Note: the PDK is modified. The flow below ran on IHP SG13G2 with a modified .lib file, in which the cells' delays, pin capacitances and power were randomly rescaled. The results are therefore not those of the original IHP SG13G2. The other PDK files (.lef, .gds, wire RC) are unchanged.

**src/rtl/lc3b_types.sv**
```systemverilog
// Shared types for the branch target buffer.
// Holds the 2-bit saturating direction counter type, its allocation value,
// the BTB controller state type and a counter update helper.
package lc3b_types;

   typedef logic [1:0] ctr_t;

   // Weakly taken: a freshly allocated branch predicts taken.
   localparam ctr_t CTR_INIT = 2'b10;

   typedef enum logic {
      READY = 1'b0,
      FLUSH = 1'b1
   } btb_state_e;

   // Saturating increment on taken, saturating decrement on not-taken.
   function automatic ctr_t ctr_next(input ctr_t c, input logic taken);
      ctr_t r;
      if (taken) begin
         r = (c == 2'b11) ? c : c + 2'd1;
      end else begin
         r = (c == 2'b00) ? c : c - 2'd1;
      end
      return r;
   endfunction

endpackage

```
**src/rtl/btb_plru.sv**
```systemverilog
// Tree pseudo-LRU helper for one set.
// Node 0 is the root; node n has children 2n+1 (lower half) and 2n+2 (upper
// half). A node bit of 1 points the victim search at the upper half.
// Ports:
//   bits_cur  - current PLRU bits of the set
//   touch_way - way being touched (hit or allocated)
//   victim    - way the current bits point at
//   bits_next - bits after touching touch_way (path points away from it)
module btb_plru #(
   parameter int unsigned WAYS = 4,
   localparam int unsigned LW = $clog2(WAYS)
) (
   input  logic [WAYS-2:0] bits_cur,
   input  logic [LW-1:0]   touch_way,
   output logic [LW-1:0]   victim,
   output logic [WAYS-2:0] bits_next
);

   always_comb begin
      logic [LW-1:0] node;
      victim = '0;
      node   = '0;
      for (int l = 0; l < int'(LW); l++) begin
         victim = LW'({victim, bits_cur[node]});
         node   = LW'((32'(node) << 1) + 32'd1 + 32'(bits_cur[node]));
      end
   end

   always_comb begin
      logic [LW-1:0] node;
      logic [LW-1:0] w;
      logic          dir;
      bits_next = bits_cur;
      node      = '0;
      w         = touch_way;
      for (int l = 0; l < int'(LW); l++) begin
         dir             = w[LW-1];
         bits_next[node] = ~dir;
         node            = LW'((32'(node) << 1) + 32'd1 + 32'(dir));
         w               = w << 1;
      end
   end

endmodule

```
**src/rtl/btb_nway.sv**
```systemverilog
// N-way set-associative branch target buffer with tree-PLRU replacement.
// Ports:
//   clk, reset_n              - clock, asynchronous active-low reset
//   lookup_valid, lookup_pc   - lookup request; answered on pred_* next cycle
//   pred_valid/hit/taken/target - registered lookup response
//   upd_valid/ready/pc/taken/target - resolved-branch update handshake
//   flush, busy               - flush request pulse, flush walk in progress
module btb_nway
   import lc3b_types::*;
#(
   parameter int unsigned WAYS = 4,
   parameter int unsigned SETS = 8
) (
   input  logic        clk,
   input  logic        reset_n,
   input  logic        lookup_valid,
   input  logic [15:0] lookup_pc,
   output logic        pred_valid,
   output logic        pred_hit,
   output logic        pred_taken,
   output logic [15:0] pred_target,
   input  logic        upd_valid,
   output logic        upd_ready,
   input  logic [15:0] upd_pc,
   input  logic        upd_taken,
   input  logic [15:0] upd_target,
   input  logic        flush,
   output logic        busy
);

   localparam int unsigned IDX = $clog2(SETS);
   localparam int unsigned TW  = 15 - IDX;
   localparam int unsigned LW  = $clog2(WAYS);

   btb_state_e     state_q, state_d;
   logic [IDX-1:0] flush_cnt_q, flush_cnt_d;

   logic [WAYS-1:0] valid_q [SETS];
   logic [WAYS-2:0] plru_q  [SETS];
   ctr_t            ctr_q   [SETS][WAYS];
   logic [TW-1:0]   tag_q   [SETS][WAYS];
   logic [15:0]     tgt_q   [SETS][WAYS];

   logic ready;
   assign ready     = (state_q == READY);
   assign busy      = (state_q == FLUSH);
   // A flush request pre-empts a same-cycle update.
   assign upd_ready = ready & ~flush;

   // Bit 0 of a PC never selects anything.
   logic unused_pc_lsb;
   assign unused_pc_lsb = lookup_pc[0] ^ upd_pc[0];

   // Lookup side
   logic [IDX-1:0]  lk_idx;
   logic [TW-1:0]   lk_tag;
   logic            lk_hit;
   logic [LW-1:0]   lk_way;
   logic [WAYS-2:0] lk_plru_next;
   logic [LW-1:0]   lk_victim_unused;

   assign lk_idx = lookup_pc[IDX:1];
   assign lk_tag = lookup_pc[15:IDX+1];

   always_comb begin
      lk_hit = 1'b0;
      lk_way = '0;
      for (int w = 0; w < int'(WAYS); w++) begin
         if (valid_q[lk_idx][w] && (tag_q[lk_idx][w] == lk_tag)) begin
            lk_hit = 1'b1;
            lk_way = LW'(w);
         end
      end
   end

   btb_plru #(.WAYS(WAYS)) u_plru_lk (
      .bits_cur  (plru_q[lk_idx]),
      .touch_way (lk_way),
      .victim    (lk_victim_unused),
      .bits_next (lk_plru_next)
   );

   // Update side
   logic [IDX-1:0]  u_idx;
   logic [TW-1:0]   u_tag;
   logic            u_hit;
   logic [LW-1:0]   u_hit_way;
   logic            u_free;
   logic [LW-1:0]   u_free_way;
   logic [LW-1:0]   u_victim;
   logic [LW-1:0]   u_way;
   logic [WAYS-2:0] u_plru_next;
   logic            u_write;

   assign u_idx = upd_pc[IDX:1];
   assign u_tag = upd_pc[15:IDX+1];

   always_comb begin
      u_hit     = 1'b0;
      u_hit_way = '0;
      for (int w = 0; w < int'(WAYS); w++) begin
         if (valid_q[u_idx][w] && (tag_q[u_idx][w] == u_tag)) begin
            u_hit     = 1'b1;
            u_hit_way = LW'(w);
         end
      end
   end

   // Descending scan so the lowest-numbered invalid way is the one kept.
   always_comb begin
      u_free     = 1'b0;
      u_free_way = '0;
      for (int w = int'(WAYS) - 1; w >= 0; w--) begin
         if (!valid_q[u_idx][w]) begin
            u_free     = 1'b1;
            u_free_way = LW'(w);
         end
      end
   end

   always_comb begin
      u_way   = u_hit ? u_hit_way : (u_free ? u_free_way : u_victim);
      // Hits always train; misses allocate only when taken.
      u_write = upd_valid & upd_ready & (u_hit | upd_taken);
   end

   btb_plru #(.WAYS(WAYS)) u_plru_upd (
      .bits_cur  (plru_q[u_idx]),
      .touch_way (u_way),
      .victim    (u_victim),
      .bits_next (u_plru_next)
   );

   // Controller
   always_comb begin
      state_d     = state_q;
      flush_cnt_d = flush_cnt_q;
      unique case (state_q)
         READY: begin
            if (flush) begin
               state_d     = FLUSH;
               flush_cnt_d = '0;
            end
         end
         FLUSH: begin
            if (flush_cnt_q == IDX'(SETS - 1)) begin
               state_d     = READY;
               flush_cnt_d = '0;
            end else begin
               flush_cnt_d = flush_cnt_q + 1'b1;
            end
         end
         default: begin
            state_d     = READY;
            flush_cnt_d = '0;
         end
      endcase
   end

   always_ff @(posedge clk or negedge reset_n) begin
      if (!reset_n) begin
         state_q     <= READY;
         flush_cnt_q <= '0;
      end else begin
         state_q     <= state_d;
         flush_cnt_q <= flush_cnt_d;
      end
   end

   // Valid, PLRU and counter state
   always_ff @(posedge clk or negedge reset_n) begin
      if (!reset_n) begin
         for (int s = 0; s < int'(SETS); s++) begin
            valid_q[s] <= '0;
            plru_q[s]  <= '0;
            for (int w = 0; w < int'(WAYS); w++) begin
               ctr_q[s][w] <= '0;
            end
         end
      end else if (busy) begin
         valid_q[flush_cnt_q] <= '0;
         plru_q[flush_cnt_q]  <= '0;
      end else begin
         if (lookup_valid && lk_hit) begin
            plru_q[lk_idx] <= lk_plru_next;
         end
         // Later assignment: the update's touch wins on a same-set collision.
         if (u_write) begin
            plru_q[u_idx]         <= u_plru_next;
            valid_q[u_idx][u_way] <= 1'b1;
            ctr_q[u_idx][u_way]   <= u_hit ? ctr_next(ctr_q[u_idx][u_way], upd_taken)
                                           : CTR_INIT;
         end
      end
   end

   // Tag and target storage, not reset
   always_ff @(posedge clk) begin
      if (u_write && upd_taken) begin
         tag_q[u_idx][u_way] <= u_tag;
         tgt_q[u_idx][u_way] <= upd_target;
      end
   end

   // Registered lookup response; during the flush walk lookups report a miss.
   always_ff @(posedge clk or negedge reset_n) begin
      if (!reset_n) begin
         pred_valid  <= 1'b0;
         pred_hit    <= 1'b0;
         pred_taken  <= 1'b0;
         pred_target <= '0;
      end else begin
         pred_valid  <= lookup_valid;
         pred_hit    <= lookup_valid & ready & lk_hit;
         pred_taken  <= lookup_valid & ready & lk_hit & ctr_q[lk_idx][lk_way][1];
         pred_target <= (lookup_valid & ready & lk_hit) ? tgt_q[lk_idx][lk_way] : '0;
      end
   end

endmodule

```
**config.mk**
```make
export PLATFORM = ihp-sg13g2
export DESIGN_NAME = btb_nway
export DESIGN_NICKNAME = d
export VERILOG_FILES = /design/src/rtl/lc3b_types.sv /design/src/rtl/btb_plru.sv /design/src/rtl/btb_nway.sv
export SDC_FILE = /design/constraint.sdc
export NUM_CORES = 1
export LEC_CHECK = 0
export BUFFER_PORTS_ARGS = -buffer_cell sg13g2_buf_2
export CORE_MARGIN = 20
export CORE_UTILIZATION = 56
export DETAILED_ROUTE_END_ITERATION = 8
export LIB_FILES = /design/modified/sg13g2_stdcell_typ_1p20V_25C.lib
export PLACE_DENSITY = 0.89
export SYNTH_ARGS = -nofsm -noshare
export SYNTH_HDL_FRONTEND = slang
export SYNTH_SLANG_ARGS = --single-unit
```
**constraint.sdc**
```tcl
create_clock -name clk -period 2.6 [get_ports clk]
set_input_delay 0.78 -clock clk [delete_from_list [all_inputs] [get_ports clk]]
set_output_delay 0.78 -clock clk [all_outputs]
set_load 0.02 [all_outputs]
```
**ihp-sg13g2_excerpts/config.mk**
```make
# From ihp-sg13g2/config.mk (excerpt)
# A value set with ?= is a default, which the design's own settings replace.
export DONT_USE_CELLS += \
sg13g2_lgcp_1 \
sg13g2_sighold \
sg13g2_slgcp_1 \
sg13g2_dfrbp_2
export CORE_MARGIN ?= 17.5
export PLACE_DENSITY ?= 0.65
export MIN_ROUTING_LAYER    ?= Metal2
export MAX_ROUTING_LAYER    ?= Metal5
```
**ihp-sg13g2_excerpts/tech.lef**
```lef
# From ihp-sg13g2/lef/sg13g2_tech.lef (excerpt)
LAYER Metal2
  TYPE ROUTING ;
  DIRECTION VERTICAL ;
  PITCH 0.48 ;
  WIDTH 0.20 ;
END Metal2
LAYER Metal3
  TYPE ROUTING ;
  DIRECTION HORIZONTAL ;
  PITCH 0.42 ;
  WIDTH 0.20 ;
END Metal3
LAYER Metal4
  TYPE ROUTING ;
  DIRECTION VERTICAL ;
  PITCH 0.48 ;
  WIDTH 0.20 ;
END Metal4
LAYER Metal5
  TYPE ROUTING ;
  DIRECTION HORIZONTAL ;
  PITCH 0.42 ;
  WIDTH 0.20 ;
END Metal5
# From ihp-sg13g2/lef/sg13g2_stdcell.lef (excerpt)
SITE CoreSite
  CLASS CORE ;
  SIZE 0.48 BY 3.78 ;
END CoreSite
```
**ihp-sg13g2_excerpts/setRC.tcl**
```tcl
# From ihp-sg13g2/setRC.tcl (excerpt)
# Resistance in kohm and capacitance in pF, per um of wire. Final timing uses extracted values instead.
set_layer_rc -layer Metal2 -resistance 2.53519E-03 -capacitance 1.69121E-04
set_layer_rc -layer Metal3 -resistance 1.54329E-03 -capacitance 1.82832E-04
set_layer_rc -layer Metal4 -resistance 6.31424E-04 -capacitance 1.66454E-04
set_layer_rc -layer Metal5 -resistance 6.84051E-04 -capacitance 8.57431E-05
set_wire_rc -signal -resistance 2.07259E-03 -capacitance 1.73072E-04
set_wire_rc -clock -resistance 2.48603E-03 -capacitance 1.44812E-04
```
**ihp-sg13g2_excerpts/modified/cells.lib**
```liberty
/* modified .lib (not the original values) */
/* An excerpt, not the whole library; the values are the modified ones that the flow read. Cells:
   for some kinds of gate, the type with the most total area after synthesis (run 1). Some cells of
   the worst setup path after layout (run 1) are included. Delay tables are given for some arcs of
   that path, cut to the rows and columns near its slews and loads. Where several tables fit an
   arc's edges, the slowest sets its delay; tables that set no delay on this path are left out. The
   other tables are samples, cut to their first index points. Everything else is left out. */
/* /design/modified/sg13g2_stdcell_typ_1p20V_25C.lib (modified) */
library (sg13g2_stdcell_typ_1p20V_25C) {
  delay_model : table_lookup;
  capacitive_load_unit (1,pf);
  leakage_power_unit : "1pW";
  time_unit : "1ns";
  voltage_unit : "1V";
  input_threshold_pct_fall : 50;
  input_threshold_pct_rise : 50;
  nom_voltage : 1.2;
  output_threshold_pct_fall : 50;
  output_threshold_pct_rise : 50;
  slew_lower_threshold_pct_fall : 20;
  slew_lower_threshold_pct_rise : 20;
  slew_upper_threshold_pct_fall : 80;
  slew_upper_threshold_pct_rise : 80;
  power_lut_template (POWER_7x7ds1) {
    variable_1 : input_transition_time;
    variable_2 : total_output_net_capacitance;
  }
  lu_table_template (TIMING_DELAY_7x7ds1) {
    variable_1 : input_net_transition;
    variable_2 : total_output_net_capacitance;
  }
  power_lut_template (passive_POWER_7x1ds1) {
    variable_1 : input_transition_time;
  }
  cell (sg13g2_a21oi_2) {
    area : 14.5152;
    pin (Y) {
      direction : "output";
      function : "!((A1*A2)+B1)";
      max_capacitance : 0.6;
      timing () {
        related_pin : "A1";
        timing_sense : negative_unate;
        timing_type : combinational;
        cell_rise (TIMING_DELAY_7x7ds1) {
          index_1 ("0.0186, 0.0966");
          index_2 ("0.001, 0.0468, 0.078");
          values ( \
            "0.0307362, 0.128534, 0.193681", \
            "0.0484545, 0.151843, 0.217321" \
          );
        }
      }
    }
    pin (A1) {
      direction : "input";
      capacitance : 0.00703378;
      rise_capacitance : 0.00696731;
      fall_capacitance : 0.00710023;
    }
    pin (A2) {
      direction : "input";
      capacitance : 0.00735714;
      rise_capacitance : 0.00746735;
      fall_capacitance : 0.00724693;
    }
    pin (B1) {
      direction : "input";
      capacitance : 0.00682453;
      rise_capacitance : 0.0069958;
      fall_capacitance : 0.00665326;
    }
  }
  cell (sg13g2_a22oi_1) {
    area : 10.8486;
    cell_leakage_power : 88.8736;
    pin (Y) {
      direction : "output";
      function : "!((A1*A2)+(B1*B2))";
      max_capacitance : 0.3;
      internal_power () {
        related_pin : "B2";
        rise_power (POWER_7x7ds1) {
          index_1 ("0.0186, 0.0966, 0.174");
          index_2 ("0.001, 0.0234");
          values ( \
            "0.00321135, 0.00351459", \
            "0.00288272, 0.00323397", \
            "0.00294775, 0.00320989" \
          );
        }
      }
    }
    pin (A1) {
      direction : "input";
      capacitance : 0.00375537;
      rise_capacitance : 0.00372749;
      fall_capacitance : 0.00378325;
    }
    pin (A2) {
      direction : "input";
      capacitance : 0.00374578;
      rise_capacitance : 0.00380794;
      fall_capacitance : 0.00368364;
    }
    pin (B1) {
      direction : "input";
      capacitance : 0.00367582;
      rise_capacitance : 0.00384181;
      fall_capacitance : 0.00350985;
    }
    pin (B2) {
      direction : "input";
      capacitance : 0.00364862;
      rise_capacitance : 0.00372534;
      fall_capacitance : 0.00357192;
    }
  }
  cell (sg13g2_and2_1) {
    area : 9.072;
    cell_leakage_power : 158.251;
    pin (X) {
      direction : "output";
      function : "(A*B)";
      max_capacitance : 0.3;
    }
    pin (A) {
      direction : "input";
      capacitance : 0.00251713;
      rise_capacitance : 0.00251893;
      fall_capacitance : 0.00251533;
    }
    pin (B) {
      direction : "input";
      capacitance : 0.00251076;
      rise_capacitance : 0.0025636;
      fall_capacitance : 0.00245791;
    }
  }
  cell (sg13g2_and2_2) {
    area : 10.8864;
    pin (X) {
      direction : "output";
      function : "(A*B)";
      max_capacitance : 0.6;
      timing () {
        related_pin : "A";
        timing_sense : positive_unate;
        timing_type : combinational;
        cell_fall (TIMING_DELAY_7x7ds1) {
          index_1 ("0.0186, 0.0966");
          index_2 ("0.001, 0.0468");
          values ( \
            "0.0578678, 0.111051", \
            "0.0895338, 0.143592" \
          );
        }
      }
    }
    pin (A) {
      direction : "input";
      capacitance : 0.00251325;
      rise_capacitance : 0.00251721;
      fall_capacitance : 0.00250928;
    }
    pin (B) {
      direction : "input";
      capacitance : 0.00252769;
      rise_capacitance : 0.0025853;
      fall_capacitance : 0.00247008;
    }
  }
  cell (sg13g2_buf_16) {
    area : 45.36;
    pin (X) {
      direction : "output";
      function : "A";
      max_capacitance : 4.8;
      timing () {
        related_pin : "A";
        timing_sense : positive_unate;
        timing_type : combinational;
        cell_fall (TIMING_DELAY_7x7ds1) {
          index_1 ("0.0186, 0.0966");
          index_2 ("0.001, 0.3744");
          values ( \
            "0.0618604, 0.126969", \
            "0.0981539, 0.16453" \
          );
        }
      }
    }
    pin (A) {
      direction : "input";
      capacitance : 0.0189254;
      rise_capacitance : 0.0192427;
      fall_capacitance : 0.018608;
    }
  }
  cell (sg13g2_buf_8) {
    area : 23.5872;
    cell_leakage_power : 561.079;
    pin (X) {
      direction : "output";
      function : "A";
      max_capacitance : 2.4;
    }
    pin (A) {
      direction : "input";
      capacitance : 0.00950802;
      rise_capacitance : 0.00966682;
      fall_capacitance : 0.00934922;
    }
  }
  cell (sg13g2_dfrbpq_1) {
    area : 48.9888;
    cell_leakage_power : 505.411;
    pin (Q) {
      direction : "output";
      function : "IQ";
      max_capacitance : 0.3;
      timing () {
        related_pin : "CLK";
        timing_sense : non_unate;
        timing_type : rising_edge;
        cell_rise (TIMING_DELAY_7x7ds1) {
          index_1 ("0.0186, 0.0966");
          index_2 ("0.001, 0.0234, 0.039");
          values ( \
            "0.142244, 0.201616, 0.241034", \
            "0.176434, 0.236329, 0.275852" \
          );
        }
      }
    }
    pin (CLK) {
      direction : "input";
      capacitance : 0.00254811;
      rise_capacitance : 0.0027318;
      fall_capacitance : 0.00233379;
      internal_power () {
        rise_power (passive_POWER_7x1ds1) {
          index_1 ("0.0186, 0.0966");
          values ( \
            "0.0130352, 0.0125794" \
          );
        }
      }
    }
    pin (D) {
      direction : "input";
      capacitance : 0.00130605;
      rise_capacitance : 0.00129677;
      fall_capacitance : 0.00131534;
    }
    pin (RESET_B) {
      direction : "input";
      capacitance : 0.00467973;
      rise_capacitance : 0.00468886;
      fall_capacitance : 0.00467211;
    }
    ff (IQ,IQN) {
      clear : "RESET_B'";
      clocked_on : "CLK";
      next_state : "D";
    }
  }
  cell (sg13g2_inv_1) {
    area : 5.4432;
    cell_leakage_power : 56.7029;
    pin (Y) {
      direction : "output";
      function : "!(A)";
      max_capacitance : 0.3;
      timing () {
        related_pin : "A";
        timing_sense : negative_unate;
        timing_type : combinational;
        cell_rise (TIMING_DELAY_7x7ds1) {
          index_1 ("0.0186, 0.0966");
          index_2 ("0.001, 0.0234");
          values ( \
            "0.0160405, 0.0662196", \
            "0.0310701, 0.0993556" \
          );
        }
      }
    }
    pin (A) {
      direction : "input";
      capacitance : 0.00341227;
      rise_capacitance : 0.00347385;
      fall_capacitance : 0.00335069;
    }
  }
  cell (sg13g2_mux2_1) {
    area : 18.144;
    cell_leakage_power : 234.022;
    pin (X) {
      direction : "output";
      function : "(!S*A0)+(S*A1)";
      max_capacitance : 0.3;
      timing () {
        related_pin : "A1";
        timing_sense : positive_unate;
        timing_type : combinational;
        cell_rise (TIMING_DELAY_7x7ds1) {
          index_1 ("0.0186, 0.0966, 0.174");
          index_2 ("0.001, 0.0234");
          values ( \
            "0.0724977, 0.144238", \
            "0.104742, 0.178087", \
            "0.126362, 0.202182" \
          );
        }
      }
      internal_power () {
        related_pin : "S";
        rise_power (POWER_7x7ds1) {
          index_1 ("0.0186, 0.0966");
          index_2 ("0.001, 0.0234");
          values ( \
            "0.00862293, 0.0089845", \
            "0.00853616, 0.00887939" \
          );
        }
      }
    }
    pin (A0) {
      direction : "input";
      capacitance : 0.00325324;
      rise_capacitance : 0.00330292;
      fall_capacitance : 0.00320355;
    }
    pin (A1) {
      direction : "input";
      capacitance : 0.00337499;
      rise_capacitance : 0.00342447;
      fall_capacitance : 0.00332551;
    }
    pin (S) {
      direction : "input";
      capacitance : 0.00590886;
      rise_capacitance : 0.00596301;
      fall_capacitance : 0.00585472;
    }
  }
  cell (sg13g2_nand2_1) {
    area : 7.2576;
    cell_leakage_power : 93.4324;
    pin (Y) {
      direction : "output";
      function : "!(A*B)";
      max_capacitance : 0.3;
    }
    pin (A) {
      direction : "input";
      capacitance : 0.00259734;
      rise_capacitance : 0.00263488;
      fall_capacitance : 0.0025598;
    }
    pin (B) {
      direction : "input";
      capacitance : 0.00268031;
      rise_capacitance : 0.00278643;
      fall_capacitance : 0.00257418;
    }
  }
  cell (sg13g2_nand2b_1) {
    area : 9.072;
    pin (Y) {
      direction : "output";
      function : "!(!A_N*B)";
      max_capacitance : 0.3;
      timing () {
        related_pin : "A_N";
        timing_sense : positive_unate;
        timing_type : combinational;
        cell_fall (TIMING_DELAY_7x7ds1) {
          index_1 ("0.0966, 0.174");
          index_2 ("0.001, 0.0234, 0.039");
          values ( \
            "0.0635549, 0.128296, 0.171332", \
            "0.0769428, 0.141883, 0.184921" \
          );
        }
      }
    }
    pin (A_N) {
      direction : "input";
      capacitance : 0.00201796;
      rise_capacitance : 0.00204489;
      fall_capacitance : 0.00199103;
    }
    pin (B) {
      direction : "input";
      capacitance : 0.00272283;
      rise_capacitance : 0.00282934;
      fall_capacitance : 0.00261634;
    }
  }
  cell (sg13g2_nor2_1) {
    area : 7.2576;
    cell_leakage_power : 53.071;
    pin (Y) {
      direction : "output";
      function : "!(A+B)";
      max_capacitance : 0.3;
    }
    pin (A) {
      direction : "input";
      capacitance : 0.00276702;
      rise_capacitance : 0.00274108;
      fall_capacitance : 0.00279295;
    }
    pin (B) {
      direction : "input";
      capacitance : 0.00265634;
      rise_capacitance : 0.00272342;
      fall_capacitance : 0.00258926;
    }
  }
  cell (sg13g2_nor4_2) {
    area : 21.7728;
    pin (Y) {
      direction : "output";
      function : "!(A+B+C+D)";
      max_capacitance : 0.6;
      timing () {
        related_pin : "C";
        timing_sense : negative_unate;
        timing_type : combinational;
        cell_rise (TIMING_DELAY_7x7ds1) {
          index_1 ("0.0186, 0.0966");
          index_2 ("0.001, 0.0468");
          values ( \
            "0.0603831, 0.241894", \
            "0.0760089, 0.259135" \
          );
        }
      }
    }
    pin (A) {
      direction : "input";
      capacitance : 0.00524058;
      rise_capacitance : 0.00518004;
      fall_capacitance : 0.00530111;
    }
    pin (B) {
      direction : "input";
      capacitance : 0.00520262;
      rise_capacitance : 0.00518683;
      fall_capacitance : 0.00521839;
    }
    pin (C) {
      direction : "input";
      capacitance : 0.00516157;
      rise_capacitance : 0.00518714;
      fall_capacitance : 0.00513601;
    }
    pin (D) {
      direction : "input";
      capacitance : 0.00503591;
      rise_capacitance : 0.005204;
      fall_capacitance : 0.00486783;
    }
  }
  cell (sg13g2_o21ai_1) {
    area : 9.072;
    cell_leakage_power : 87.3816;
    pin (Y) {
      direction : "output";
      function : "!((A1+A2)*B1)";
      max_capacitance : 0.3;
      timing () {
        related_pin : "A1";
        timing_sense : negative_unate;
        timing_type : combinational;
        cell_fall (TIMING_DELAY_7x7ds1) {
          index_1 ("0.0186, 0.0966, 0.174, 0.3294");
          index_2 ("0.001, 0.0234, 0.039");
          values ( \
            "0.0319765, 0.097555, 0.142206", \
            "0.0505164, 0.121823, 0.166797", \
            "0.0620213, 0.142346, 0.189097", \
            "0.0769143, 0.175639, 0.227666" \
          );
        }
      }
    }
    pin (A1) {
      direction : "input";
      capacitance : 0.003911;
      rise_capacitance : 0.00401845;
      fall_capacitance : 0.00380355;
    }
    pin (A2) {
      direction : "input";
      capacitance : 0.0038751;
      rise_capacitance : 0.00409195;
      fall_capacitance : 0.00365825;
    }
    pin (B1) {
      direction : "input";
      capacitance : 0.00372317;
      rise_capacitance : 0.00382756;
      fall_capacitance : 0.00361878;
    }
  }
  cell (sg13g2_or3_1) {
    area : 12.7008;
    cell_leakage_power : 82.9076;
    pin (X) {
      direction : "output";
      function : "(A+B+C)";
      max_capacitance : 0.3;
      timing () {
        related_pin : "A";
        timing_sense : positive_unate;
        timing_type : combinational;
        cell_fall (TIMING_DELAY_7x7ds1) {
          index_1 ("0.0186, 0.0966, 0.174");
          index_2 ("0.001, 0.0234");
          values ( \
            "0.11302, 0.176723", \
            "0.135977, 0.199811", \
            "0.152003, 0.216843" \
          );
        }
      }
    }
    pin (A) {
      direction : "input";
      capacitance : 0.00238669;
      rise_capacitance : 0.00239643;
      fall_capacitance : 0.00237697;
    }
    pin (B) {
      direction : "input";
      capacitance : 0.00232542;
      rise_capacitance : 0.00235923;
      fall_capacitance : 0.00229161;
    }
    pin (C) {
      direction : "input";
      capacitance : 0.00221083;
      rise_capacitance : 0.00229944;
      fall_capacitance : 0.00212224;
    }
  }
  cell (sg13g2_tiehi) {
    area : 7.2576;
    cell_leakage_power : 60.3887;
    pin (L_HI) {
      direction : "output";
      function : "1";
    }
  }
  cell (sg13g2_xnor2_1) {
    area : 14.5152;
    cell_leakage_power : 222.034;
    pin (Y) {
      direction : "output";
      function : "!(A^B)";
      max_capacitance : 0.3;
    }
    pin (A) {
      direction : "input";
      capacitance : 0.00539692;
      rise_capacitance : 0.00542878;
      fall_capacitance : 0.00536506;
    }
    pin (B) {
      direction : "input";
      capacitance : 0.00488478;
      rise_capacitance : 0.00490523;
      fall_capacitance : 0.00486433;
    }
  }
  cell (sg13g2_xor2_1) {
    area : 14.5152;
    pin (X) {
      direction : "output";
      function : "(A^B)";
      max_capacitance : 0.3;
      timing () {
        related_pin : "A";
        timing_sense : positive_unate;
        timing_type : combinational;
        when : "!B";
        cell_fall (TIMING_DELAY_7x7ds1) {
          index_1 ("0.0186, 0.0966");
          index_2 ("0.001, 0.0234");
          values ( \
            "0.0736318, 0.12532", \
            "0.0979289, 0.150468" \
          );
        }
      }
    }
    pin (A) {
      direction : "input";
      capacitance : 0.00551546;
      rise_capacitance : 0.0055811;
      fall_capacitance : 0.0054498;
    }
    pin (B) {
      direction : "input";
      capacitance : 0.00493019;
      rise_capacitance : 0.0050081;
      fall_capacitance : 0.00485227;
    }
  }
}
```
Results with the modified .lib:
---- Cells and area after synthesis (run 1), for the excerpt's cell types ----
instances and area
  library cell                   number  total area (um^2)
  dfrbpq_1                       1039    50899.4
  mux2_1                         1143    20738.6
  a22oi_1                        369     4003.1
  buf_8                          135     3184.3
  nand2_1                        178     1291.9
  o21ai_1                        137     1242.9
  nor2_1                         132     958.0
  xnor2_1                        59      856.4
  and2_1                         88      798.3
  buf_16                         14      635.0
  xor2_1                         27      391.9
  inv_1                          58      315.7
  nand2b_1                       34      308.4
  or3_1                          12      152.4
  nor4_2                         6       130.6
  a21oi_2                        2       29.0
  tiehi                          1       7.3
  types not in the excerpt (24)  1088    13698.7
  all cells                      4522    99642.0

---- Cell delays on the worst setup path of the routed design (run 1) ----
Extracted parasitics: loads include the wires, and delays are computed at the effective capacitance, not at the whole load.
launch
  path kind ............................... input-to-reg
  arrival at the input port ............... 0.7800 ns
arc by arc
  library cell  arc       edge in and out  wire delay to the input (ns)  input transition (ns)  load capacitance (pF)  arc delay (ns)
  buf_16        A to X    fall to fall     0.0002                        0.0005                 0.1106                 0.0690
  buf_16        A to X    fall to fall     0.0033                        0.0353                 0.0830                 0.0830
  buf_1         A to X    fall to fall     0.0018                        0.0304                 0.0102                 0.0786
  and2_2        A to X    fall to fall     0.0002                        0.0395                 0.0309                 0.1008
  buf_8         A to X    fall to fall     0.0005                        0.0513                 0.0486                 0.0929
  a221oi_1      A2 to Y   fall to rise     0.0013                        0.0329                 0.0197                 0.2091
  o21ai_1       A1 to Y   rise to fall     0.0006                        0.2168                 0.0159                 0.1226
  xor2_1        A to X    fall to fall     0.0005                        0.0893                 0.0221                 0.1448
  nand2b_1      A_N to Y  fall to fall     0.0006                        0.1272                 0.0141                 0.1065
  buf_1         A to X    fall to fall     0.0003                        0.0823                 0.0076                 0.0940
  nor4_2        C to Y    fall to rise     0.0001                        0.0334                 0.0286                 0.1725
  buf_1         A to X    rise to rise     0.0009                        0.1909                 0.0156                 0.1476
  a21oi_2       A1 to Y   rise to fall     0.0002                        0.0728                 0.0144                 0.0624
  or3_1         A to X    fall to fall     0.0003                        0.0476                 0.0196                 0.1741
  a21oi_2       A1 to Y   fall to rise     0.0004                        0.0733                 0.0184                 0.0817
  o21ai_1       A1 to Y   rise to fall     0.0002                        0.0718                 0.0058                 0.0595
  a221oi_1      B2 to Y   fall to rise     0.0001                        0.0438                 0.0212                 0.2140
  buf_8         A to X    rise to rise     0.0007                        0.2303                 0.1110                 0.1722
  buf_16        A to X    rise to rise     0.0012                        0.0709                 0.0442                 0.0880
  mux2_1        A1 to X   rise to rise     0.0005                        0.0262                 0.0061                 0.0920
at the end point
  arrival ................................. 3.1594 ns
  data required time ...................... 2.9014 ns
  slack ................................... -0.2580 ns

Results with the modified .lib:
==> results by group, run 1 <==
Outcome
  – Status: finished, violations left
  – Failing checks: fanout limit, setup timing

Yosys
  – Synth Warn #: 1
  – Yosys cell types: 41
  – Mean area per synthesized cell: 22.04 um2
  – Post-Synthesis Cells: 4522
  – Sequential fraction of the synthesis area: 51.08%
  – Post-synth top area cell: dfrbpq_1
  – Synth Flop Type: dfrbpq_1
  – Most area-consuming cells after synthesis: dfrbpq_1, mux2_1, a22oi_1
  – Post-synthesis cell area: 99660 um2
  – Yosys reg bits: 1039
  – Synth top area share: 51.08%

Timing
  – Final clock skew: 16.33 ps
  – Fin crit period: 2858 ps
  – Setup_tns: -31990 ps
  – Slew Limit Fails: 0
  – Slew margin rel.: 82.46%
  – Final setup vio count: 661
  – Total count of hold-check failures in the final report: 0
  – Tcrit/Tclk final: 109.9%
  – FMAX: 349.9 MHz
  – Max-fanout violation count: 1
  – Worst Tran Pin Value: 439.8 ps
  – RSZ-0062 raised after global routing: true
  – PnR worst setup slack: -258.0 ps

Power and ir drop
  – Part of the power in registers: 64.2%
  – Switch Pwr: 8053 uW
  – Overall power: 42560 uW
  – Sw frac: 18.92%
  – VDD IR max: 8.340 mV
  – Clock network fraction of design power: 27.7%
  – Leak: 4.468 uW
  – Pwr Density: 348.0 nW/um2
  – Internal Power: 34500 uW
  – Logic pwr share: 8.0%

Setup path
  – CP startpoint kind: primary input
  – FF-to-FF path depth: 16
  – Arr. time, crit path: 3160 ps
  – Worst r2r dst: ctr_q[4]
  – Worst EP required: 2900 ps
  – Worst-path maximum fanout: 8
  – Reg2Reg Launch Point: tag_q[1][19]
  – CP Class: in2reg
  – R2R Setup Slk: 180 ps
  – Crit end category: flip-flop

Floorplan
  – DIE AREA: 213300 um2
  – Core area: 175200 um2
  – I/O Pins: 75
  – DIE WIDTH: 461.9 um
  – Die height: 461.9 um
  – Tap cells: 0
  – Row cnt: 110
  – Initial Util: 56.87%

Layout
  – Finished Layout Cells: 6249
  – Final core utilization: 69.79%
  – ANT cells: 0
  – Fillers: 6367
  – Most common cell after layout, fill and taps aside: mux2_1
  – Synthesis-to-finish area growth: 22.72%
  – # nets final: 6302
  – Share of layout cells above drive strength 1: 13.65%
  – Most frequent cells in the layout: mux2_1, dfrbpq_1, tiehi, buf_1, a22oi_1
  – Fin area: 122300 um2

Global route
  – Gr usage total: 16.67%
  – Total global routing overflow: 0
  – First-pass GRT wire length: 403.2 mm
  – Largest net degree at the start of global routing: 17
  – Number of global-route vias before repair: 45100
  – Initial antenna violation count: 0

Routing
  – ANT nets after route: 0
  – DR WL/cell: 46.89 um
  – Vias per cell: 7.722
  – Routed WL: 293.0 mm
  – Vias: 48260
  – Drt first pass iters: 5
  – Detailed Route Iter0 Violations: 5876
  – Residual DRC: 0

Placement
  – Post-Place Cells: 6017
  – Buffers on Ports: 72
  – Placed Instance Area: 112600 um2
  – DPL Wire Length: 193.1 mm
  – Placer Congestion: 0.6055

Clock tree
  – Clock Latency Late Sink: 420 ps
  – # H-tree levels: 5
  – Clock sinks: 1039
  – Max clock buf depth: 4
  – Cts hold-fix bufs: 0
  – Clock-pin slew on the worst setup and hold paths: 20 ps
  – Root Driver: buf_16
  – Total CTS buffers: 179
  – CTS tree: built

Hold path
  – Hold path depth: 2
  – Worst Hold Class: reg2reg
  – Hold Startpoint: tag_q[6][10]
  – Hold EP: tag_q[6][10]

Job
  – Maxcap violations: 0
-- metrics by stage --
stage	hold WS [ps]	worst slack (ps)
5_1_grt	265.8	-205.8
3_3_place_gp	237.3	-597.4
2_1_floorplan	226.2	-35.93
3_5_place_dp	243.9	-676.2
4_1_cts	250.1	9.431
6_report	261.0	-258.0
-- synth_stat cells, types with 2 or more instances --
cell type         n
a21oi_1         104
a221oi_1        114
or3_1            12
buf_1           195
buf_8           135
o21ai_1         137
a21oi_2           2
nand2b_1         34
nand3b_1         18
and4_1           10
buf_16           14
a22oi_1         369
nor2b_1          48
and2_1           88
dlygate4sd2_1     9
nand3_1          71
buf_4            94
mux4_1           80
inv_1            58
xnor2_1          59
nor2_1          132
nand4_1          81
mux2_1         1143
inv_2             3
nor3_2            2
a21o_1           72
nor4_1           13
xor2_1           27
or4_1             3
nand2_1         178
or2_1            13
buf_2           103
nor2_2            7
and3_1           20
nor4_2            6
nor3_1           25
dfrbpq_1       1039
-- timing repair --
| action | CTS | global route |
|---|---|---|
| pin swaps | 16 | 49 |
| setup buffers | 12 | 38 |
| setup endpoints to repair | 981 | 894 |
| resized for setup | 49 | 102 |
-- cell type report --
cell class                      count  area, um2  share of cell area (%)
Timing Repair Buffer             1200      15380                   12.58
Sequential cell                  1039      50900                   41.62
Inverter                           62      348.4                  0.2848
Tie cell                          896       6503                   5.317
Multi-Input combinational cell   2870      40950                   33.48
Clock buffer                      182       8217                   6.719
-- worst max-delay path: stages --
cell      delay (ps)
buf_16            70
buf_16            80
buf_1             80
and2_2           100
buf_8             90
a221oi_1         210
o21ai_1          120
xor2_1           140
nand2b_1         110
buf_1             90
nor4_2           170
buf_1            150
a21oi_2           60
or3_1            170
a21oi_2           80
o21ai_1           60
a221oi_1         210
buf_8            170
buf_16            90
mux2_1            90
-- power groups by stage --
stage,Sequential (uW),Combinational [uW],Clock [uW]
2_1_floorplan,27300,2110,0
5_1_grt,27400,3590,12200
6_report,27300,3420,11800
3_5_place_dp,27500,3040,0
4_1_cts,27300,3150,11600
3_3_place_gp,27400,2940,0
-- flip-flops by register name, summed over array words and instances, names as in the netlist --
| signal | count |
|---|---|
| plru_q | 24 |
| pred_taken | 1 |
| pred_hit | 1 |
| flush_cnt_q | 3 |
| tag_q | 384 |
| ctr_q | 64 |
| tgt_q | 512 |
| pred_target | 16 |
| busy | 1 |
| valid_q | 32 |
| pred_valid | 1 |
-- how the worst max path moves through the flow --
stage                         start            to  slack, ps  depth (start not counted)
after floorplan           upd_pc[1]     ctr_q[58]        -40                         18
after global placement    upd_pc[1]  tgt_q[0][51]       -600                         20
after detailed placement  upd_pc[1]  tgt_q[5][57]       -680                         20
after CTS                 upd_pc[1]  tag_q[6][35]          9                         18
after global routing      upd_pc[1]      ctr_q[4]       -210                         20
final                     upd_pc[1]      ctr_q[4]       -260                         20
-- metal layers --
| layer | track usage (%) | routed length (um) | up-vias |
|---|---|---|---|
| Metal1 | - | - | 20020 |
| Metal2 | 40.65 | 130600 | 23060 |
| Metal3 | 23.67 | 114100 | 4957 |
| Metal4 | 4.236 | 46410 | 225 |
| Metal5 | 0.1655 | 1917 | - |
-- cell families (layout without fill, tap and decap cells) --
family / count (synthesis) / in the layout / share of synthesized area [%]
xor gates and xnor gates: 86 / 86 / 1.253
DFF: 1039 / 1039 / 51.08
muxes: 1224 / 1224 / 23.89
buffers and inverters: 612 / 1444 / 8.041
other: 1 / 896 / 0.007284
AOI/OAI and AO/OA: 798 / 798 / 8.819
and+or+nand+nor: 762 / 762 / 6.905
(Power assumes the default switching activity.)
==> run 2: changes to the inputs <==
- CORE_UTILIZATION: 56 -> 45
- PLACE_DENSITY: 0.89 -> 0.76
Results with the modified .lib:
==> run 2 against run 1 <==
  * The run still ends with fanout limit, setup timing unresolved
  * Combinational power down 3%
  * Register-to-register slack better by 280 ps
  * Non-clock buffer count up 31
  * Utilization down 13 points
  * Die area up 22%
  * Sequential power about the same
  * Fmax up 8.0%
  * Clock skew up 8.3 ps
  * First-iteration DRC count down 43%
  * Power down 0.82%
  * Sequential share of layout area down 0.31 points
  * Sequential cell count unchanged
  * Critical endpoint is now ctr_q[23]
==> results by group, run 2 (synthesized netlist as in run 1, its figures left out) <==
Routing
  – Vias per cell: 6.848
  – Vias: 43000
  – Routed WL: 258.7 mm
  – DR WL/cell: 41.19 um
  – Metal3 WL: 115.0 mm
  – WL Metal2: 121.8 mm
  – Detailed Route Iter0 Violations: 3362
  – ANT nets after route: 0
  – Metal4 wire len: 21.02 mm
  – Drt first pass iters: 5
  – Residual DRC: 0

Placement
  – DPL Wire Length: 196.2 mm
  – Placed Instance Area: 113300 um2
  – Buffers on Ports: 72
  – Placer Congestion: 0.5473

Power and ir drop
  – VDD IR max: 15.72 mV
  – Pwr Density: 342.6 nW/um2
  – Leak: 7.071 uW

Timing
  – Total count of hold-check failures in the final report: 0
  – Final setup vio count: 54
  – Slew margin rel.: 83.12%
  – Final clock skew: 24.62 ps
  – Slew Limit Fails: 0
  – RSZ-0062 raised after global routing: true
  – Worst Hold Slack: 257.1 ps
  – Tcrit/Tclk final: 101.8%
  – Worst Tran Pin Value: 423.3 ps
  – Max-fanout violation count: 1
  – PnR worst setup slack: -46.38 ps
  – FMAX: 377.9 MHz
  – Fin crit period: 2646 ps

Job
  – Maxcap violations: 0

Hold path
  – Hold Startpoint: plru_q[18]
  – Hold path depth: 2
  – Worst Hold Class: reg2reg
  – Hold EP: plru_q[18]

Global route
  – Gr usage total: 12.46%
  – Initial antenna violation count: 1
  – Total global routing overflow: 0
  – Number of global-route vias before repair: 42680
  – Largest net degree at the start of global routing: 17
  – First-pass GRT wire length: 365.2 mm

Floorplan
  – Core area: 218700 um2
  – DIE AREA: 260700 um2
  – Die height: 510.6 um
  – Tap cells: 0
  – DIE WIDTH: 510.6 um
  – I/O Pins: 75
  – Row cnt: 123
  – Initial Util: 45.57%

Setup path
  – Crit-path slowest cell: mux4_1
  – Worst EP required: 2890 ps
  – Reg2Reg Launch Point: tag_q[0][45]
  – Critical path's top delay family: buffers and inverters
  – Crit path buffers/inverters: 7
  – FF-to-FF path depth: 13
  – CP startpoint kind: primary input
  – Worst r2r dst: ctr_q[52]
  – Worst-path maximum fanout: 7
  – Peak per-stage delay on the critical path: 260 ps
  – CP Class: in2reg
  – Crit end category: flip-flop
  – Most common cell on crit path: buf_16
  – Crit-path cells: buf_16 > buf_16 > buf_2 > mux4_1 > mux2_1 > xnor2_1 > nand3_1 > or4_1 > buf_1 > o21ai_1 > o21ai_1 > a221oi_1 > buf_1 > a21o_1 > nand4_1 > buf_8 > buf_16 > a22oi_1
  – Arr. time, crit path: 2940 ps
  – R2R Setup Slk: 460 ps

Outcome
  – Failing checks: fanout limit, setup timing
  – Status: finished, violations left

Clock tree
  – Root Driver: buf_16
  – Clock sinks: 1039
  – Clock-pin slew on the worst setup and hold paths: 20 ps
  – Clock Latency Late Sink: 430 ps
  – Total CTS buffers: 179
  – # H-tree levels: 5
  – Max clock buf depth: 4
  – CTS tree: built

Layout
  – Synthesis-to-finish area growth: 23.65%
  – # nets final: 6333
  – Number of flip-flops in the largest register: 512
  – Most common cell after layout, fill and taps aside: mux2_1
  – Regs by FF count: tgt_q: 512 flops, tag_q: 384 flops, ctr_q: 64 flops
  – ANT cells: 0
  – Share of layout cells above drive strength 1: 13.87%
  – Most frequent cells in the layout: mux2_1, dfrbpq_1, tiehi, buf_1, a22oi_1
  – Reg with most FFs: tgt_q
  – Fin area: 123200 um2
run 2: cell types whose count changed in the layout (fill, tap and decap cells not counted), sizes merged:
cell,before,now
buf,1382,1413
run 2: worst max path at each step:
| stage | to | from | cells after the start | slack, ps |
|---|---|---|---|---|
| after floorplan | ctr_q[58] | upd_pc[1] | 18 | -40 |
| after global placement | tgt_q[7][45] | upd_pc[2] | 17 | -630 |
| after detailed placement | tgt_q[1][44] | upd_pc[1] | 23 | -1090 |
| after CTS | ctr_q[23] | upd_pc[1] | 22 | 0.2 |
| after global routing | ctr_q[12] | upd_pc[1] | 21 | -60 |
| final | ctr_q[23] | upd_pc[1] | 18 | -50 |
run 2: per-stage QoR:
step	cells	power, uW	utilization, %	TNS, ps	setup slack (ps)
2_1_floorplan	5417	29390	-	-1023	-35.93
3_3_place_gp	6054	30450	51.80	-550130	-628.5
3_5_place_dp	6057	30550	51.81	-746310	-1091
4_1_cts	6253	41940	55.77	0	0.2409
5_1_grt	6280	42990	56.34	-3826	-61.81
6_report	6280	42210	56.34	-642.6	-46.38
run 2: layout make-up:
cell class | count | area, um2
fillers | 10590 | 95480
clock buffers | 182 | 8217
multi-input cells | 2870 | 40970
tie cells | 896 | 6503
flip-flops and latches | 1039 | 50900
repair buffers | 1231 | 16290
inverters | 62 | 348.4
run 2: power by group:
| group | total, uW | internal (uW) | switching (uW) |
|---|---|---|---|
| clock | 11600 | 6390 | 5220 |
| combinational | 3320 | 1300 | 2020 |
| sequential | 27300 | 26800 | 438 |
| total | 42200 | 34500 | 7680 |
run 2: worst min-delay path, stage by stage, from the launching register on:
cell,delay (ps)
dfrbpq_1,160
o21ai_1,30
o21ai_1,30
run 2: layer usage:
metal	track usage [%]	share of wire, %	vias up
Metal1	-	-	20080
Metal2	29.28	47	20500
Metal3	20.20	44	2344
Metal4	1.161	8.1	77
Metal5	0.09749	0.38	-
run 2: timing repair:
action	in CTS	in global routing
endpoints found under the hold margin	0	0
gates resized for setup	51	121
endpoints found under the setup margin	1010	944
setup buffers	14	28
pin swaps	18	47
hold buffers	0	0
==> run 3: changes to the inputs <==
- ABC_AREA: default -> 1
Results with the modified .lib:
==> run 3 against run 2 <==
  * The flow finishes with violations (fanout limit)
  * Die area increased by 2.0%
  * Clock power hardly changed
  * Clock skew up 37 ps
  * Synthesized area rose by 2.1%
  * Worst hold slack lost 20 ps
  * First-iteration DRC count is 35% higher
  * Final cell count rose by 33%
  * Critical path type unchanged
  * Largest cell class unchanged
  * Largest power group unchanged
==> results by group, run 3 <==
Setup path
  – Crit path launch: upd_pc[3]
  – Most common cell on crit path: nand2_2
  – CP startpoint kind: primary input
  – Arr. time, crit path: 2820 ps
  – Crit end category: flip-flop
  – CP Class: in2reg
  – Peak per-stage delay on the critical path: 180 ps
  – Crit-path slowest cell: buf_4
  – Worst EP required: 2890 ps
  – Reg2Reg Launch Point: tag_q[5][39]
  – Crit-path cells: buf_2 > buf_8 > nand2_2 > nor2_2 > buf_4 > nand2_2 > nand2_1 > nor2_1 > nand2_2 > xnor2_1 > nand4_1 > nor4_2 > nor2_1 > nand2_2 > nor2_2 > nor2_2 > nand2_1 > nor2_2 > nand2_2 > buf_4 > buf_4 > o21ai_1
  – Worst-path maximum fanout: 8

Yosys
  – Mean area per synthesized cell: 15.48 um2
  – Largest family of logic cells by synthesized area: simple AND/OR/NAND/NOR gates
  – Most area-consuming cells after synthesis: dfrbpq_1, nand2_1, o21ai_1
  – XOR/XNOR Fraction of Synth Area: 0.1997%
  – Synth Warn #: 1
  – Mux share of post-synthesis cell area: 0%
  – Synth Flop Type: dfrbpq_1
  – Synth cell count leaders: nand2_1, dfrbpq_1, o21ai_1
  – Simple-Gate Fraction of Synth Area: 25.28%
  – Most common cell in the netlist: nand2_1
  – Synth top area share: 50.01%
  – Sequential fraction of the synthesis area: 50.01%
  – Post-synthesis cell area: 101800 um2
  – Yosys reg bits: 1039
  – Compound-cell area share of the yosys netlist: 14.32%
  – Yosys cell types: 37
  – Post-synth top area cell: dfrbpq_1
  – Post-Synthesis Cells: 6574

Timing
  – Slew Limit Fails: 0
  – Fin crit period: 2533 ps
  – Tcrit/Tclk final: 97.41%
  – Slew margin rel.: 75.49%
  – Total count of hold-check failures in the final report: 0
  – Final clock skew: 61.37 ps
  – Max-fanout violation count: 1
  – FMAX: 394.9 MHz
  – Worst Tran Pin Value: 614.6 ps
  – RSZ-0062 raised after global routing: false
  – Worst Hold Slack: 236.8 ps
  – Final setup vio count: 0

Routing
  – DR WL/cell: 33.08 um
  – WL Metal2: 125.5 mm
  – Routed WL: 276.7 mm
  – Detailed Route Iter0 Violations: 4524
  – Vias: 54240
  – Metal4 wire len: 27.00 mm
  – Residual DRC: 0
  – ANT nets after route: 0
  – Vias per cell: 6.485
  – Metal3 WL: 123.0 mm
  – Drt first pass iters: 5

Global route
  – Number of global-route vias before repair: 50850
  – Gr usage total: 13.05%
  – Largest net degree at the start of global routing: 17
  – Initial antenna violation count: 0
  – Total global routing overflow: 0
  – First-pass GRT wire length: 400.1 mm

Power and ir drop
  – Internal Power: 34600 uW
  – VDD IR max: 21.51 mV
  – Leak: 7.243 uW
  – Switch Pwr: 7827 uW
  – Clock network fraction of design power: 27.4%
  – Part of the power in registers: 65.7%
  – Overall power: 42430 uW
  – Logic pwr share: 7.0%
  – Sw frac: 18.45%
  – Pwr Density: 346.0 nW/um2

Layout
  – Most frequent cells in the layout: nand2_1, dfrbpq_1, o21ai_1, tiehi, buf_1
  – Reg area: 50900 um2
  – ANT cells: 0
  – Share of layout cells above drive strength 1: 11.44%
  – Final core utilization: 54.61%
  – # nets final: 8417
  – Fillers: 12080
  – Multi-input logic area: 40530 um2
  – Reg with most FFs: tgt_q
  – Most common cell after layout, fill and taps aside: nand2_1
  – Regs by FF count: tgt_q: 512 flops, tag_q: 384 flops, ctr_q: 64 flops
  – Number of flip-flops in the largest register: 512
  – Finished Layout Cells: 8364
  – Fin area: 122600 um2
  – Synthesis-to-finish area growth: 20.46%

Floorplan
  – DIE AREA: 265900 um2
  – Initial Util: 45.34%
  – DIE WIDTH: 515.6 um
  – Tap cells: 0
  – Row cnt: 125
  – I/O Pins: 75
  – Die height: 515.6 um
  – Core area: 224500 um2

Hold path
  – Worst Hold Class: reg2reg
  – Hold Startpoint: tgt_q[7][11]

Job
  – Maxcap violations: 0

Placement
  – Placed Instance Area: 114400 um2
  – Placer Congestion: 0.5760
  – DPL Wire Length: 215.3 mm
  – Buffers on Ports: 72
  – Post-Place Cells: 8182

Outcome
  – Status: finished, violations left
  – Failing checks: fanout limit

Clock tree
  – Total CTS buffers: 179
  – Clock sinks: 1039
  – # Post-CTS Setup Buffers: 0
  – Max clock buf depth: 4
  – CTS tree: built
  – Post-CTS resize count: 0
  – Clock-pin slew on the worst setup and hold paths: 20 ps
  – # H-tree levels: 5
  – Clock Latency Late Sink: 450 ps
  – Root Driver: buf_16
  – Cts hold-fix bufs: 0
## run 3: cell types whose count changed in the layout (fill, tap and decap cells not counted), moves of 80 or more
cell      previous run  this run
nand2_1            167      2035
a221oi_1           114        14
nand3_1             71       300
inv_1               58       208
mux4_1              80         0
nor2_1             125       301
o21ai_1            137       966
mux2_1            1141         0
## run 3: layer usage
metal	share of wire [%]	up-vias	global-route usage, %
Metal1	-	25550	-
Metal2	45	25200	30.65
Metal3	44	3390	21.10
Metal4	9.8	98	1.352
Metal5	0.42	-	0.08501
## run 3: worst paths after layout
kind | to | slack [ps] | cells after the start
min in group asynchronous | ctr_q[28] | 620 | 1
hold / removal | tgt_q[7][11] | 240 | 2
hold reg to reg | tgt_q[7][11] | 240 | 2
setup reg to reg | tag_q[4][5] | 750 | 17
setup / recovery | tag_q[4][5] | 70 | 22
max in group asynchronous | ctr_q[56] | 1380 | 4
## run 3: power by group through the flow
stage                     clock (uW)  sequential, uW  combinational (uW)
after global placement             0           28000                2750
final                          11600           27900                2960
after global routing           12200           27900                3220
after detailed placement           0           28000                2830
after floorplan                    0           27900                1970
after CTS                      11500           27800                2850
## run 3: kinds of logic after synthesis
family | after synthesis
buf+inv | 795
xor+xnor | 14
flops | 1039
other cells | 1
simple gates | 3218
compound gates | 1507
## run 3: cell type report
class                      count  area share, %
multi-input combinational   4739          33.05
sequential                  1039          41.51
inverter                     222          1.045
timing repair buffer        1286          12.39
tie                          896          5.303
clock buffer                 182          6.701
## run 3: critical path, delay by kind of cell
kind            cells  cell delay (ps)
xor+xnor            1              100
compound gates      1               60
buf+inv             5              680
simple gates       15             1200
## run 3: through the flow
step	setup slack [ps]	TNS (ps)
floorplan	299.1	0
global placement	-264.2	-123510
CTS	173.2	0
global route	31.64	0
detailed placement	-314.6	-159060
finish	67.42	0
